===== src/rtl/des_key_sched_seq.sv =====
// -----------------------------------------------------------------------------
// des_key_sched_seq
//   Sequential DES key schedule. The block accepts one 64-bit key per
//   valid/ready handshake and then streams the 16 round keys over a
//   valid/ready output, LANES round keys per beat. Decrypt order (K16..K1)
//   comes from rotating C/D right in place, so no 16-entry key store is kept.
//   Optionally flags DES odd-parity violations in the key bytes.
//
// Parameters
//   LANES        round keys per output beat (1, 2, 4, 8 or 16)
//   PARITY_CHECK 1 = par_err reports even-parity key bytes, 0 = par_err is 0
//
// Ports
//   clk        clock, all state changes on the rising edge
//   rst        synchronous active-high reset
//   in_valid   key_in/decrypt are valid
//   in_ready   block can take a key (high only while idle)
//   key_in     DES key, bit 63 = DES bit 1, bits 56,48,..,0 are parity
//   decrypt    0 = K1..K16, 1 = K16..K1, sampled on accept
//   out_valid  out_keys holds a beat
//   out_ready  consumer takes the beat on out_valid & out_ready
//   out_keys   lane j at [48*j +: 48], lane 0 is first in emission order
//   out_idx    0-based round number of lane 0
//   out_last   beat carries the final key of the sequence
//   par_err    registered on accept, held until the next accept
// -----------------------------------------------------------------------------
module des_key_sched_seq #(
  parameter int LANES        = 1,
  parameter int PARITY_CHECK = 1
) (
  input  logic                clk,
  input  logic                rst,
  input  logic                in_valid,
  output logic                in_ready,
  input  logic [63:0]         key_in,
  input  logic                decrypt,
  output logic                out_valid,
  input  logic                out_ready,
  output logic [48*LANES-1:0] out_keys,
  output logic [3:0]          out_idx,
  output logic                out_last,
  output logic                par_err
);

  localparam int         NBEATS    = 16 / LANES;
  localparam logic [3:0] STEP      = 4'(LANES % 16);
  localparam logic [3:0] LAST_BEAT = 4'(NBEATS - 1);

  // Tables use DES 1-based bit numbers (bit 1 = MSB).
  localparam int PC1_TBL [56] = '{
    57, 49, 41, 33, 25, 17,  9,  1, 58, 50, 42, 34, 26, 18,
    10,  2, 59, 51, 43, 35, 27, 19, 11,  3, 60, 52, 44, 36,
    63, 55, 47, 39, 31, 23, 15,  7, 62, 54, 46, 38, 30, 22,
    14,  6, 61, 53, 45, 37, 29, 21, 13,  5, 28, 20, 12,  4};

  localparam int PC2_TBL [48] = '{
    14, 17, 11, 24,  1,  5,  3, 28, 15,  6, 21, 10,
    23, 19, 12,  4, 26,  8, 16,  7, 27, 20, 13,  2,
    41, 52, 31, 37, 47, 55, 30, 40, 51, 45, 33, 48,
    44, 49, 39, 56, 34, 53, 46, 42, 50, 36, 29, 32};

  typedef enum logic {S_IDLE, S_RUN} state_e;

  function automatic logic [55:0] pc1(input logic [63:0] k);
    logic [55:0] res;
    for (int i = 0; i < 56; i++) res[6'(55 - i)] = k[6'(64 - PC1_TBL[6'(i)])];
    return res;
  endfunction

  function automatic logic [47:0] pc2(input logic [55:0] cd);
    logic [47:0] res;
    for (int i = 0; i < 48; i++) res[6'(47 - i)] = cd[6'(56 - PC2_TBL[6'(i)])];
    return res;
  endfunction

  // Rounds 1, 2, 9 and 16 (0-based 0, 1, 8, 15) shift by one, the rest by two.
  function automatic logic shift_one(input logic [3:0] r);
    return (r == 4'd0) || (r == 4'd1) || (r == 4'd8) || (r == 4'd15);
  endfunction

  function automatic logic [27:0] rol28(input logic [27:0] x, input logic one);
    return one ? {x[26:0], x[27]} : {x[25:0], x[27:26]};
  endfunction

  function automatic logic [27:0] ror28(input logic [27:0] x, input logic one);
    return one ? {x[0], x[27:1]} : {x[1:0], x[27:2]};
  endfunction

  state_e                state_q, state_d;
  logic [27:0]           c_half_q, c_half_d, d_half_q, d_half_d;
  logic [48*LANES-1:0]   out_keys_q, out_keys_d;
  logic [3:0]            out_idx_q, out_idx_d;
  logic                  out_last_q, out_last_d;
  logic                  out_valid_q, out_valid_d;
  logic                  dec_q, dec_d;
  logic                  par_err_q, par_err_d;
  logic [3:0]            beat_q, beat_d;

  logic [55:0]           key_pc1;
  logic                  par_bad;
  logic [27:0]           src_c, src_d, gen_c, gen_d;
  logic [3:0]            src_idx;
  logic                  src_dec;
  logic [48*LANES-1:0]   gen_keys;

  assign key_pc1 = pc1(key_in);

  // A byte with even parity violates DES odd parity.
  always_comb begin
    // NOTE: every variable driven here gets a default first, so no path can
    // leave it unassigned and infer a latch.
    par_bad = 1'b0;
    for (int b = 0; b < 8; b++) begin
      if (~^key_in[8*b +: 8]) par_bad = 1'b1;
    end
    if (PARITY_CHECK == 0) par_bad = 1'b0;
  end

  // Source of the lane chain: a fresh key while idle, the stored C/D when
  // advancing to the next beat.
  always_comb begin
    if (state_q == S_IDLE) begin
      src_c   = key_pc1[55:28];
      src_d   = key_pc1[27:0];
      src_dec = decrypt;
      src_idx = decrypt ? 4'd15 : 4'd0;
    end else begin
      src_c   = c_half_q;
      src_d   = d_half_q;
      src_dec = dec_q;
      src_idx = dec_q ? out_idx_q - STEP : out_idx_q + STEP;
    end
  end

  // Encrypt rotates left before PC2 (key r uses C_r+1); decrypt applies PC2
  // first and then undoes that round's shift, walking C16 = C0 backwards.
  always_comb begin : lane_chain
    logic [3:0] rnd;
    logic       one;
    gen_c    = src_c;
    gen_d    = src_d;
    gen_keys = '0;
    rnd      = '0;
    one      = 1'b0;
    for (int j = 0; j < LANES; j++) begin
      rnd = src_dec ? src_idx - 4'(j) : src_idx + 4'(j);
      one = shift_one(rnd);
      if (!src_dec) begin
        gen_c = rol28(gen_c, one);
        gen_d = rol28(gen_d, one);
      end
      gen_keys[48*j +: 48] = pc2({gen_c, gen_d});
      if (src_dec) begin
        gen_c = ror28(gen_c, one);
        gen_d = ror28(gen_d, one);
      end
    end
  end

  always_comb begin
    state_d     = state_q;
    c_half_d    = c_half_q;
    d_half_d    = d_half_q;
    out_keys_d  = out_keys_q;
    out_idx_d   = out_idx_q;
    out_last_d  = out_last_q;
    out_valid_d = out_valid_q;
    dec_d       = dec_q;
    par_err_d   = par_err_q;
    beat_d      = beat_q;
    in_ready    = 1'b0;
    unique case (state_q)
      S_IDLE: begin
        in_ready = 1'b1;
        if (in_valid) begin
          state_d     = S_RUN;
          c_half_d    = gen_c;
          d_half_d    = gen_d;
          out_keys_d  = gen_keys;
          out_idx_d   = src_idx;
          out_last_d  = (NBEATS == 1);
          out_valid_d = 1'b1;
          dec_d       = decrypt;
          par_err_d   = par_bad;
          beat_d      = 4'd0;
        end
      end
      S_RUN: begin
        if (out_valid_q && out_ready) begin
          if (out_last_q) begin
            state_d     = S_IDLE;
            out_valid_d = 1'b0;
            out_last_d  = 1'b0;
          end else begin
            c_half_d   = gen_c;
            d_half_d   = gen_d;
            out_keys_d = gen_keys;
            out_idx_d  = src_idx;
            beat_d     = beat_q + 4'd1;
            out_last_d = (beat_q + 4'd1 == LAST_BEAT);
          end
        end
      end
      default: state_d = S_IDLE;
    endcase
  end

  always_ff @(posedge clk) begin
    // NOTE: state registers use non-blocking assignments so every flop
    // samples its pre-edge inputs regardless of statement order.
    if (rst) begin
      state_q     <= S_IDLE;
      c_half_q    <= '0;
      d_half_q    <= '0;
      out_keys_q  <= '0;
      out_idx_q   <= '0;
      out_last_q  <= 1'b0;
      out_valid_q <= 1'b0;
      dec_q       <= 1'b0;
      par_err_q   <= 1'b0;
      beat_q      <= '0;
    end else begin
      state_q     <= state_d;
      c_half_q    <= c_half_d;
      d_half_q    <= d_half_d;
      out_keys_q  <= out_keys_d;
      out_idx_q   <= out_idx_d;
      out_last_q  <= out_last_d;
      out_valid_q <= out_valid_d;
      dec_q       <= dec_d;
      par_err_q   <= par_err_d;
      beat_q      <= beat_d;
    end
  end

  assign out_valid = out_valid_q;
  assign out_keys  = out_keys_q;
  assign out_idx   = out_idx_q;
  assign out_last  = out_last_q;
  assign par_err   = par_err_q;

endmodule

===== config.mk =====
export PLATFORM = asap7
export DESIGN_NAME = des_key_sched_seq
export DESIGN_NICKNAME = d
export VERILOG_FILES = /design/src/rtl/des_key_sched_seq.sv
export SDC_FILE = /design/constraint.sdc
export NUM_CORES = 1
export LEC_CHECK = 0
export ABC_CLOCK_PERIOD_IN_PS = 402
export BUFFER_PORTS_ARGS = -buffer_cell BUFx4_ASAP7_75t_R
export CAP_MARGIN = 20
export CORE_MARGIN = 1
export CORE_UTILIZATION = 58
export CORNER = TC
export CTS_CLUSTER_SIZE = 16
export DETAILED_ROUTE_END_ITERATION = 7
export PLACE_DENSITY = 0.81
export SYNTH_ARGS = -nofsm -noshare
export SYNTH_HDL_FRONTEND = slang
export SYNTH_SLANG_ARGS = --single-unit

===== constraint.sdc =====
# times in ps, capacitances in fF
create_clock -name clk -period 402 [get_ports clk]
set_input_delay 0 -clock clk [delete_from_list [all_inputs] [get_ports clk]]
set_output_delay 0 -clock clk [all_outputs]
set_load 0.5 [all_outputs]

### Yosys cells after proc, flatten, opt, wreduce, memory -nomap -nowiden

Cells that the tools add are included.

| cells by class | value |
|---|---|
| eq/ne operators | 8 |
| add/sub/neg operators | 3 |
| muxes and demuxes | 55 |
| reduce and logical (&&, ||, !) cells | 17 |
| bitwise logic cells | 1 |

Operator list:

| kind | number |
|---|---|
| $mux W28 | 16 |
| $pmux W28 S2 | 2 |
| $mux W32 | 3 |
| $pmux W48 S2 | 1 |
| $reduce_xnor A8 Y1 | 8 |
| $mux W4 | 9 |
| $mux W1 | 19 |
| $pmux W4 S2 | 2 |
| $eq A4 B4 Y1 const B | 3 |
| $add A4 B1 Y4 const B | 2 |
| $pmux W1 S2 | 3 |
| $reduce_and A3 Y1 | 2 |
| $eq A4 B1 Y1 const B | 1 |
| $logic_not A4 Y1 | 1 |
| $ne A2 B1 Y1 const B | 2 |
| $ne A2 B2 Y1 const B | 2 |
| $reduce_and A2 Y1 | 2 |
| $sub A4 B1 Y4 const B | 1 |
| $logic_or A1 B1 Y1 | 3 |
| $logic_and A1 B1 Y1 | 1 |
| $not A1 Y1 | 1 |

| word-level totals | value |
|---|---|
| word-level logic and storage cells | 94 |
| output and inout bits | 56 |
| register bits | 117 |

### Longest topological paths before layout

Gate-level depths: netlist (run 1).

| logic depth | value |
|---|---|
| word-level depth | 14 |
| depth in mapped cells | 10 |
| depth with buffers taken out | 8 |

### Worst setup path before layout (run 1)

Ideal clock, no wire load.

| timing | value |
|---|---|
| path kind | flip-flop to flip-flop |
| start | register out_idx_q[1], in the netlist out_idx[1] |
| end | register d_half_q[3] |
| data arrival time | 364.0 ps |
| setup time | 20.0 ps |
| buffers on the path | 2 |
| period minus slack after synthesis | 384.0 ps |
| stages on the path, launching flop included | 11 |
| setup slack | 18.0 ps |
| cells stage by stage | DFFHQNx1 FAx1 XNOR2x1 XNOR2x1 AND4x1 AOI221x1 BUFx6f BUFx3 NAND2x1 AND3x1 OA31x2 |

| on the way | value |
|---|---|
| word-level cells in the longest chain between the ends | 14 |
| elaborated cells between the ends (all ways) | 19 |
| classes of those cells | add/sub: 2; eq/ne: 3; mux: 10; reduce/logical: 4 |

RTL lines:

| item | line | text |
|---|---|---|
| start: declaration | 92 | `logic [3:0] out_idx_q, out_idx_d;` |
| start signal: assignment | 227 | `out_idx_q <= out_idx_d;` |
| $add A4 B1 Y4 / $sub A4 B1 Y4 (equally long branches) | 131 | `src_idx = dec_q ? out_idx_q - STEP : out_idx_q + STEP;` |
| $mux W4 * | 131 |  |
| $mux W4 * | 122 | `if (state_q == S_IDLE) begin` |
| $eq A4 B1 Y1 / $logic_not A4 Y1 (equally long branches) | 78 | `return (r == 4'd0) \|\| (r == 4'd1) \|\| (r == 4'd8) \|\| (r == 4'd15);` |
| $logic_or A1 B1 Y1 (2 in series) | 78 |  |
| $logic_or A1 B1 Y1 * | 78 |  |
| $mux W28 | 82 | `return one ? {x[26:0], x[27]} : {x[25:0], x[27:26]};` |
| $mux W28 | 148 | `if (!src_dec) begin` |
| $mux W28 | 86 | `return one ? {x[0], x[27:1]} : {x[1:0], x[27:2]};` |
| $mux W28 * | 153 | `if (src_dec) begin` |
| $mux W28 | 190 | `if (out_last_q) begin` |
| $mux W28 | 189 | `if (out_valid_q && out_ready) begin` |
| $pmux W28 S2 * | 172 | `unique case (state_q)` |
| end signal: assignment | 225 | `d_half_q <= d_half_d;` |
| end: declaration | 90 | `logic [27:0] c_half_q, c_half_d, d_half_q, d_half_d;` |

Every way passes the cells marked *; elsewhere a longest branch is shown, timed or not. The select of a mux whose other input is x is not followed.
A chain may end at the register's enable or synchronous reset.

### Final worst setup path (run 1)

| timing | value |
|---|---|
| start | register out_idx_q[0], in the netlist out_idx[0] |
| end | register d_half_q[11] |

Same word-level chain as after synthesis.

==> results of run 1 <==
-- state kept, by name, indices dropped and copies added, names as in the netlist --
| register | flops |
|---|---|
| beat_q | 4 |
| c_half_q | 28 |
| d_half_q | 28 |
| dec_q | 1 |
| out_idx | 4 |
| out_keys | 10 |
| out_last | 1 |
| out_valid | 1 |
| par_err | 1 |
| state_q | 1 |
-- power by group through the flow --
stage               combinational [W]  sequential (W)  clock [W]
global placement             0.000314        0.000298          0
detailed placement           0.000318        0.000298          0
global route                 0.000338        0.000290   0.000162
CTS                          0.000321        0.000289   0.000155
floorplan                    0.000280        0.000295          0
finish                       0.000324        0.000289   0.000153
-- cells in the final DEF, fill, tap and decap left out, drive strengths merged, types with 2 or more instances in the layout --
cell,n
NAND3,2
INV,38
OA31,13
NAND2,40
AND3,26
AO221,4
AO32,5
AND4,6
AO21,101
BUF,127
XNOR2,59
AND2,45
OA211,21
OAI21,19
AOI21,28
DFFHQN,79
OA22,11
OR2,13
OA21,54
AOI221,26
OR3,33
NOR2,19
TIELO,38
AOI211,9
OR4,4
-- worst max path at each step --
stage	to	cells after the start	startpoint	slack [ps]
floorplan	d_half_q[3]	10	out_idx[1]	18
global placement	d_half_q[1]	9	out_idx[1]	26
detailed placement	d_half_q[1]	9	out_idx[1]	20
CTS	d_half_q[1]	9	out_idx[1]	15
global route	d_half_q[11]	9	out_idx[0]	1
finish	d_half_q[11]	9	out_idx[0]	10
-- layout make-up --
| class | count | area (µm²) | share of cell area, % |
|---|---|---|---|
| Sequential cell | 79 | 23.1 | 22.0 |
| Clock inverter | 5 | 0.671 | 0.640 |
| Inverter | 34 | 1.50 | 1.43 |
| Timing Repair Buffer | 116 | 12.0 | 11.5 |
| Clock buffer | 11 | 1.24 | 1.18 |
| Multi-Input combinational cell | 544 | 61.9 | 59.1 |
| Tie cell | 38 | 1.66 | 1.59 |
| Tap cell | 92 | 2.68 | 2.56 |
-- logic make-up (layout without fill, tap and decap cells) --
logic type	after synthesis	count (layout)	share of synthesized area (%)
flip-flops	79	79	24.4
AND/OR/NAND/NOR	190	190	18.0
AO/OA/AOI/OAI	293	293	37.1
adder cells (fa/ha/maj)	1	1	0.216
buffers and inverters	138	166	10.1
other	1	38	0.0463
XOR/XNOR	60	60	10.2
-- tightest hold or removal path, delay by kind of cell --
kind	cells	cell delay [ps]
AOI/OAI and AO/OA	3	41
and+or+nand+nor	2	23
buffers and inverters	1	23
-- metrics by stage --
stage          hold WS (ps)  instance area [µm²]  setup slack [ps]  utilization, %  cells
2_1_floorplan          16.0                 96.2              18.0               -    799
6_report               6.89                  105              9.76            66.5    919
5_1_grt                5.62                  105              1.48            66.5    919
3_5_place_dp           39.9                  102              20.5            64.7    894
3_3_place_gp           38.9                  102              25.9            64.7    894
4_1_cts                1.82                  105              14.9            66.4    919
-- routing by layer --
metal,vias to the layer above,track usage (%),part of all wire (%)
M7,-,0,0
M6,0,0,0
M5,0,2.75,2.3
M4,53,5.48,16
M3,566,20.7,47
M2,3728,24.6,35
M1,2734,-,-
-- synthesized netlist by cell type, types with 2 or more instances --
master / number
OA22x2: 11
OA21x2: 54
AND2x2: 45
OA31x2: 13
AOI221x1: 26
XNOR2x1: 2
OR2x2: 13
AOI211x1: 9
OAI21x1: 19
AND3x1: 26
OA211x2: 21
BUFx3: 6
OR4x1: 4
INVx1: 33
AND4x1: 6
NOR2x1: 19
AOI21x1: 28
AO221x1: 3
AO21x1: 101
NAND3x1: 2
BUFx6f: 4
BUFx2: 92
BUFx4f: 2
NAND2x1: 40
AO32x1: 5
XNOR2x2: 57
DFFHQNx1: 79
OR3x1: 33
-- what timing repair did --
action,in CTS,in global routing
hold buffers,9,0
resized for setup,0,4
hold endpoints to repair,30,0
setup endpoints to repair,0,5
==> flow_metrics.py, run 1 <==
metrics = {
    "synth": {
        "yosysTopAreaCellShare_pct": 24.4,
        "yosysUniqueCellTypes": 37,
        "async_flop_share_pct": 0,
        "ys_seq_area_share_pct": 24.4,
        "avgSynthCellArea_um2": 0.124,
        "syn-cell-area_um2": 94.5,
        "synth-seq-cells": 79,
        "yosys_warnings": 3,
        "ys.flop_type": "DFFHQNx1",
        "synth_cells": 762,
        "synth.top_cells.by_area": "DFFHQNx1, XNOR2x2, AO21x1, BUFx2, OA21x2",
        "synth_top_area_cell": "DFFHQNx1",
    },
    "min_path": {
        "worstHoldStart": "key_in[12]",
        "hold_end": "c_half_q[1]",
        "hold_path_depth": 6,
        "hold_path_class": "in2reg",
    },
    "cts": {
        "postCtsSetupRepairBufs": 0,
        "cts-buffers-inserted": 9,
        "clkTransAtPathRegs_ps": 28,
        "cts_buffer_depth": 2,
        "htreeDepth": 3,
        "cts_tree": "built",
        "insertion_delay_ps": 66,
        "cts_root_buf": "BUFx4",
        "cts.sinks": 79,
    },
    "sta": {
        "finalCritPeriodShare_pct": 97.6,
        "hold_viol": 0,
        "slew_headroom_pct": 57.5,
        "drv_slew": 0,
        "tns_ps": 0,
        "fmax_mhz": 2550,
        "finalClockSkew_ps": 5.75,
        "rsz0062_at_grt": "false",
        "setup_violations": 0,
        "tightest_slew_ps": 136,
        "fin_crit_ps": 392,
    },
    "route": {
        "viasPerCell": 7.71,
        "wl_per_cell_um": 2.09,
        "wirelength_mm": 1.92,
        "route.vias.total": 7081,
        "dr_wl_m3_um": 895,
        "dr.first_iter.drc_count": 148,
        "wl_m4_um": 303,
        "drt-pass1-iter-count": 4,
        "route.detailed.drc": 0,
        "wirelength_m2_um": 680,
        "final_antenna_net_count": 0,
    },
    "floorplanning": {
        "row_count": 46,
        "io_pins": 125,
        "die_w_um": 14.8,
        "die_y_um": 14.8,
        "start_util_pct": 60.0,
        "die-area_um2": 218,
        "core_area_um2": 158,
    },
    "setup_path": {
        "crit_buf_inv": 1,
        "critPathKind": "reg2reg",
        "r2r_cells": 9,
        "r2r_end": "d_half_q[11]",
        "critPathCaptureType": "register",
        "r2r_slack_ps": 10,
        "path_cells": "FAx1 -> XNOR2x1 -> XNOR2x1 -> AND4x1 -> AOI221x1 -> BUFx10 -> OR3x1 -> AND5x1 -> AOI211x1",
        "arrival_ps": 442,
        "startpoint_type": "register",
        "critical_path_required_ps": 452,
        "cpLargestDelayFamily": "simple AND/OR/NAND/NOR gates",
        "crit_top_cell": "XNOR2x1",
        "rr_startpoint": "out_idx[0]",
        "cp_max_fo": 46,
        "cpPeakStageDelay_ps": 66,
        "crit_slowest_cell": "DFFHQNx1",
    },
    "power_and_ir_drop": {
        "power_frac_comb_pct": 42.3,
        "seq_power_share_pct": 37.7,
        "vdd_ir_drop_max_mv": 2.66,
        "p_clk_share_pct": 20.0,
        "p_leak_nw": 86.3,
        "p_total_w": 0.000765,
        "powerDensity_mw_per_mm2": 7300,
        "p_switching_w": 0.000267,
        "internal_power_w": 0.000498,
        "p_sw_share_pct": 34.9,
    },
    "cells_and_area": {
        "diodes": 0,
        "nets": 892,
        "fillers": 778,
        "syn2layout_area_growth_pct": 10.8,
        "final_layout_size_suffix_gt1_share_pct": 42.6,
    },
    "run": {
        "maxCapViolations": 0,
    },
    "place": {
        "hpwl_mm": 1.33,
        "gp_congestion": 0.562,
        "io_buffer_count": 86,
    },
    "global_routing": {
        "grt_pass1_wl_mm": 3.15,
        "grt_pass1_vias": 6628,
        "grt-ovfl-total": 0,
        "grt_max_degree": 54,
        "grt_usage_pct": 10.9,
    },
    "status": {
        "status": "finished, final reports clean",
    },
}
Power figures use the tool's default switching activity.
==> run 2, diff against run 1 <==
==> config.mk (replaced) <==
export PLATFORM = asap7
export DESIGN_NAME = des_key_sched_seq
export DESIGN_NICKNAME = d
export VERILOG_FILES = /design/src/rtl/des_key_sched_seq.sv
export SDC_FILE = /design/constraint.sdc
export NUM_CORES = 1
export LEC_CHECK = 0
export ABC_CLOCK_PERIOD_IN_PS = 320
export BUFFER_PORTS_ARGS = -buffer_cell BUFx4_ASAP7_75t_R
export CAP_MARGIN = 20
export CORE_MARGIN = 1
export CORE_UTILIZATION = 52
export CORNER = TC
export CTS_CLUSTER_SIZE = 16
export DETAILED_ROUTE_END_ITERATION = 7
export PLACE_DENSITY = 0.77
export SYNTH_ARGS = -nofsm -noshare
export SYNTH_HDL_FRONTEND = slang
export SYNTH_SLANG_ARGS = --single-unit
==> constraint.sdc (replaced) <==
# times in ps, capacitances in fF
create_clock -name clk -period 320 [get_ports clk]
set_input_delay 0 -clock clk [delete_from_list [all_inputs] [get_ports clk]]
set_output_delay 0 -clock clk [all_outputs]
set_load 0.5 [all_outputs]
==> run 2 against run 1 <==
Compared with the run above:
- the run now ends with setup timing unresolved
- highest routed layer unchanged
- die area up 9.9%
- first-iteration DRC count up 49%
- global-route usage down 0.15 points
- wire length up 13%
==> flow_metrics.py, run 2 (same netlist as run 1, synthesis figures left out) <==
metrics = {
    "cells_and_area": {
        "diodes": 0,
        "syn2layout_area_growth_pct": 19.3,
        "layout_common_cells": "AO21x1, BUFx4, DFFHQNx1",
        "fillers": 878,
        "final_layout_size_suffix_gt1_share_pct": 46.5,
        "stdcell_count": 972,
        "final_common_cell": "AO21x1",
        "nets": 939,
    },
    "route": {
        "final_antenna_net_count": 0,
        "wl_per_cell_um": 2.24,
        "drt-pass1-iter-count": 4,
        "route.vias.total": 7436,
        "wirelength_m2_um": 762,
        "viasPerCell": 7.65,
        "route.detailed.drc": 0,
        "wl_m4_um": 295,
        "dr.first_iter.drc_count": 221,
        "wirelength_mm": 2.17,
        "dr_wl_m3_mm": 1.07,
    },
    "sta": {
        "rsz0062_at_grt": "true",
        "slew_headroom_pct": 60.3,
        "finalCritPeriodShare_pct": 119,
        "fin_crit_ps": 380,
        "hold_viol": 0,
        "tightest_slew_ps": 127,
        "fmax_mhz": 2630,
        "setup_violations": 66,
        "finalClockSkew_ps": 4.55,
        "drv_slew": 0,
        "worst_slack_ps": -59.5,
    },
    "global_routing": {
        "grt_max_degree": 54,
        "grt_pass1_wl_mm": 3.43,
        "grt_usage_pct": 10.8,
        "grt_pass1_vias": 6874,
        "grt-ovfl-total": 0,
    },
    "cts": {
        "insertion_delay_ps": 66,
        "cts-buffers-inserted": 9,
        "cts_buffer_depth": 2,
        "cts.sinks": 79,
        "htreeDepth": 3,
        "cts_root_buf": "BUFx4",
        "clkTransAtPathRegs_ps": 26,
        "cts_tree": "built",
    },
    "place": {
        "io_buffer_count": 86,
        "gp_congestion": 0.561,
        "dp_cells": 928,
        "hpwl_mm": 1.47,
    },
    "min_path": {
        "hold_path_depth": 5,
        "worstHoldStart": "key_in[12]",
        "hold_path_class": "in2reg",
    },
    "setup_path": {
        "cp_max_fo": 25,
        "crit_slowest_cell": "DFFHQNx2",
        "crit_buf_inv": 2,
        "critical_path_required_ps": 383,
        "r2r_cells": 10,
        "critPathCaptureType": "register",
        "startpoint_type": "register",
        "arrival_ps": 442,
        "crit_top_cell": "XNOR2x1",
        "critical_path.startpoint": "out_idx[1]",
        "crit_cells": 10,
        "rr_startpoint": "out_idx[1]",
        "cpPeakStageDelay_ps": 69,
        "critPathKind": "reg2reg",
        "path_cells": "FAx1 -> XNOR2x1 -> XNOR2x1 -> AND4x1 -> AO221x2 -> BUFx6f -> BUFx12f -> NAND2x1 -> AO32x1 -> OA211x2",
        "cpLargestDelayFamily": "compound AO/OA/AOI/OAI gates",
    },
    "status": {
        "violations": "setup timing",
        "status": "finished with violations",
    },
    "power_and_ir_drop": {
        "p_total_w": 0.00106,
        "p_leak_nw": 101,
        "vdd_ir_drop_max_mv": 3.45,
        "powerDensity_mw_per_mm2": 9400,
    },
    "floorplanning": {
        "die_y_um": 15.5,
        "start_util_pct": 53.1,
        "die-area_um2": 240,
        "row_count": 49,
        "core_area_um2": 178,
        "io_pins": 125,
        "die_w_um": 15.5,
    },
    "run": {
        "maxCapViolations": 0,
    },
}
==> run 2: changes by cell type in the layout (fill, tap and decap cells not counted), sizes merged <==
cell     delta
BUF        +49
CKINVDC     -1
INV         -1
==> run 2: metrics by stage <==
stage | cell area (µm²) | setup slack [ps] | TNS, ps | hold WS (ps) | utilization [%]
after floorplan | 97.1 | -56.8 | -2911 | 16.0 | -
after global placement | 106 | -48.9 | -2460 | 39.0 | 59.4
after detailed placement | 106 | -51.2 | -2634 | 41.6 | 59.4
after CTS | 111 | -51.6 | -2816 | 5.88 | 62.6
after global routing | 113 | -67.5 | -3898 | 5.59 | 63.4
final | 113 | -59.5 | -3143 | 8.23 | 63.4
==> run 2: cell type report <==
cell class / instances / area (µm²) / area share, %
Multi-Input combinational cell: 544 / 62.7 / 55.6
Sequential cell: 79 / 23.1 / 20.5
Timing Repair Buffer: 163 / 19.1 / 16.9
Tap cell: 98 / 2.86 / 2.53
Tie cell: 38 / 1.66 / 1.47
Clock buffer: 13 / 1.62 / 1.43
Inverter: 34 / 1.50 / 1.33
Clock inverter: 3 / 0.292 / 0.258
==> run 2: report_power, final <==
group          switching (W)  total, W  internal, W  leakage, nW
logic               0.000217  0.000485     0.000268         80.7
clock network       0.000113  0.000212    0.0000989         2.42
registers          0.0000287  0.000363     0.000334         18.0
total               0.000358   0.00106     0.000702          101
==> run 2: repair_timing <==
action                     CTS  global route
hold endpoints to repair    20             0
cloned                       4             6
setup endpoints to repair   66            66
gates resized for setup     33            15
hold buffers                10             0
pin swaps                   18            16
setup buffers                9             0
==> run 2: final timing paths <==
kind / endpoint / slack [ps]
min: out_keys[31] / 8
min reg2reg: out_keys[20] / 61
max: c_half_q[3] / -60
max reg2reg: c_half_q[3] / -60
==> run 2: tightest hold or removal path, delay by kind of cell <==
kind                   cells  cell delay, ps
buffers and inverters      1              25
AND/OR/NAND/NOR            2              30
AO/OA/AOI/OAI              2              33
==> run 2: layer usage <==
| metal | part of all wire (%) | vias up | GRT usage, % |
|---|---|---|---|
| M1 | - | 2829 | - |
| M2 | 35 | 3990 | 24.6 |
| M3 | 49 | 571 | 21.3 |
| M4 | 14 | 46 | 3.81 |
| M5 | 2.3 | 0 | 2.85 |
| M6 | 0 | 0 | 0 |
| M7 | 0 | - | 0 |
==> run 3, diff against run 2 <==
--- a/config.mk
+++ b/config.mk
@@ -9,11 +9,12 @@
 export BUFFER_PORTS_ARGS = -buffer_cell BUFx4_ASAP7_75t_R
 export CAP_MARGIN = 20
 export CORE_MARGIN = 1
-export CORE_UTILIZATION = 52
+export CORE_UTILIZATION = 53
 export CORNER = TC
+export CTS_BUF_LIST = BUFx4_ASAP7_75t_R BUFx8_ASAP7_75t_R
 export CTS_CLUSTER_SIZE = 16
 export DETAILED_ROUTE_END_ITERATION = 7
-export PLACE_DENSITY = 0.77
+export PLACE_DENSITY = 0.78
 export SYNTH_ARGS = -nofsm -noshare
 export SYNTH_HDL_FRONTEND = slang
 export SYNTH_SLANG_ARGS = --single-unit
==> run 3 against run 2 <==
Compared with the run above:
- the flow still finishes with violations (setup timing)
- total power fell by 2.1%
- worst hold slack worse by 3.8 ps
- first-iteration DRC count shrank 29%
- via count up 0.83%
- clock skew increased by 0.49 ps
- clock power decreased by 12%
- critical path depth decreased by 1
- cell count increased by 0.72%
- global-route usage increased by 0.55 points
- utilization increased by 0.92 points
- largest cell class unchanged
- sequential share of layout area about the same
- largest power group unchanged
==> flow_metrics.py, run 3 (same netlist as run 1, synthesis figures left out) <==
metrics = {
    "global_routing": {
        "m2_usage_pct": 25.6,
        "grtUsagem4_pct": 3.99,
        "grt_pass1_vias": 7031,
        "grt-ovfl-total": 0,
        "grt_pass1_wl_mm": 3.47,
        "grt-busiest-layer": "M2",
        "grt.m3_usage_pct": 23.1,
        "grt_usage_pct": 11.3,
        "grt_max_degree": 40,
    },
    "sta": {
        "fin_crit_ps": 381,
        "finalCritPeriodShare_pct": 119,
        "hold_viol": 0,
        "tns_ps": -3450,
        "worst_slack_ps": -61.1,
        "fmax_mhz": 2620,
        "tightest_slew_ps": 125,
        "setup_violations": 66,
        "rsz0062_at_grt": "true",
        "slew_headroom_pct": 61.0,
        "finalClockSkew_ps": 5.04,
        "drv_slew": 0,
    },
    "floorplanning": {
        "die_y_um": 15.4,
        "row_count": 49,
        "io_pins": 125,
        "die-area_um2": 236,
        "die_w_um": 15.4,
        "core_area_um2": 176,
        "start_util_pct": 53.8,
    },
    "route": {
        "wirelength_mm": 2.17,
        "route.vias.total": 7498,
        "dr.first_iter.drc_count": 156,
        "drt-pass1-iter-count": 4,
        "wl_per_cell_um": 2.21,
        "final_antenna_net_count": 0,
        "viasPerCell": 7.66,
        "route.detailed.drc": 0,
    },
    "setup_path": {
        "critical_path_required_ps": 374,
        "cpPeakStageDelay_ps": 69,
        "r2r_slack_ps": -61,
        "path_cells": "FAx1 -> XNOR2x1 -> XNOR2x1 -> AND4x1 -> AO221x2 -> BUFx12f -> AND3x1 -> AO21x1 -> OA31x2",
        "crit_top_cell": "XNOR2x1",
        "arrival_ps": 435,
        "r2r_end": "d_half_q[13]",
        "crit_slowest_cell": "DFFHQNx2",
        "startpoint_type": "register",
        "cp_max_fo": 21,
        "critPathKind": "reg2reg",
        "critPathCaptureType": "register",
        "rr_startpoint": "out_idx[1]",
        "r2r_cells": 9,
    },
    "place": {
        "gp_congestion": 0.575,
        "io_buffer_count": 86,
        "hpwl_mm": 1.43,
        "place_area_um2": 105,
        "dp_slack_ps": -64.0,
    },
    "status": {
        "violations": "setup timing",
        "status": "finished with violations",
    },
    "min_path": {
        "hold_end": "out_keys[31]",
        "worstHoldStart": "key_in[12]",
        "hold_path_depth": 5,
        "hold_path_class": "in2reg",
    },
    "power_and_ir_drop": {
        "vdd_ir_drop_max_mv": 2.73,
        "p_total_w": 0.00104,
        "p_leak_nw": 101,
        "powerDensity_mw_per_mm2": 9180,
    },
    "cells_and_area": {
        "diodes": 0,
        "final_common_cell": "AO21x1",
        "nets": 946,
        "syn2layout_area_growth_pct": 19.6,
        "finalCoreUtilization_pct": 64.3,
        "final_layout_size_suffix_gt1_share_pct": 46.8,
        "layout_common_cells": "AO21x1, BUFx4, DFFHQNx1",
        "fin_area_um2": 113,
    },
    "cts": {
        "cts.sinks": 79,
        "insertion_delay_ps": 67,
        "cts_tree": "built",
        "cts-buffers-inserted": 9,
        "clkTransAtPathRegs_ps": 27,
        "cts_root_buf": "BUFx4",
        "htreeDepth": 3,
        "cts_buffer_depth": 2,
    },
    "run": {
        "maxCapViolations": 0,
    },
}
-- run 3: changes by cell type in the layout (fill, tap and decap cells not counted), moves of 2 or more --
cell     change
AND2x2       -6
AND2x4       +6
BUFx10       -2
BUFx12f      -2
BUFx3        +7
BUFx6f       +3
-- run 3: metal layers --
layer	up-vias	routed length (µm)
M7	-	0
M3	632	1060
M4	46	301
M6	0	0
M5	0	44
M2	3975	758
M1	2845	-
-- run 3: through the flow --
step	hold WS (ps)	std cells
floorplan	16.0	799
global placement	39.0	930
detailed placement	41.1	930
CTS	3.34	978
global route	4.52	979
finish	4.40	979
-- run 3: power breakdown --
part           leakage, nW  switching [W]  total, W  internal (W)
registers             18.0      0.0000294  0.000364      0.000334
clock network         1.95       0.000116  0.000187     0.0000710
logic                 81.1       0.000218  0.000487      0.000269
total                  101       0.000363   0.00104      0.000674
-- run 3: area by class of cell --
| type | instances | area [µm²] |
|---|---|---|
| flip-flops and latches | 79 | 23.1 |
| tie cells | 38 | 1.66 |
| multi-input cells | 545 | 63.1 |
| inverters | 34 | 1.50 |
| clock inverters | 6 | 0.539 |
| repair buffers | 169 | 19.2 |
| well taps | 98 | 2.86 |
| clock buffers | 10 | 1.09 |
| fillers | 835 | 62.7 |
-- run 3: how the worst max path moves through the flow --
stage | startpoint | end | slack, ps | depth (start not counted)
2_1_floorplan | out_idx[0] | c_half_q[26] | -57 | 10
3_3_place_gp | dec_q | c_half_q[24] | -55 | 10
3_5_place_dp | dec_q | c_half_q[24] | -64 | 10
4_1_cts | out_idx[0] | d_half_q[13] | -56 | 9
5_1_grt | out_idx[1] | d_half_q[13] | -68 | 9
6_report | out_idx[1] | d_half_q[13] | -61 | 9
-- run 3: repair_timing --
action	CTS	global route
pin swaps	24	17
gates cloned	12	0
gates resized for setup	50	10
setup endpoints to repair	66	66
hold buffers	11	0
setup buffers	9	1
endpoints found under the hold margin	18	0
-- run 3: critical path: cells and delay by family (launching register included) --
kind                       cells  cell delay (ps)
adders and majority gates      1               36
and+or+nand+nor                2               70
AOI/OAI and AO/OA              3               98
buffers and inverters          1               31
xor gates and xnor gates       2               61
DFF                            1               69
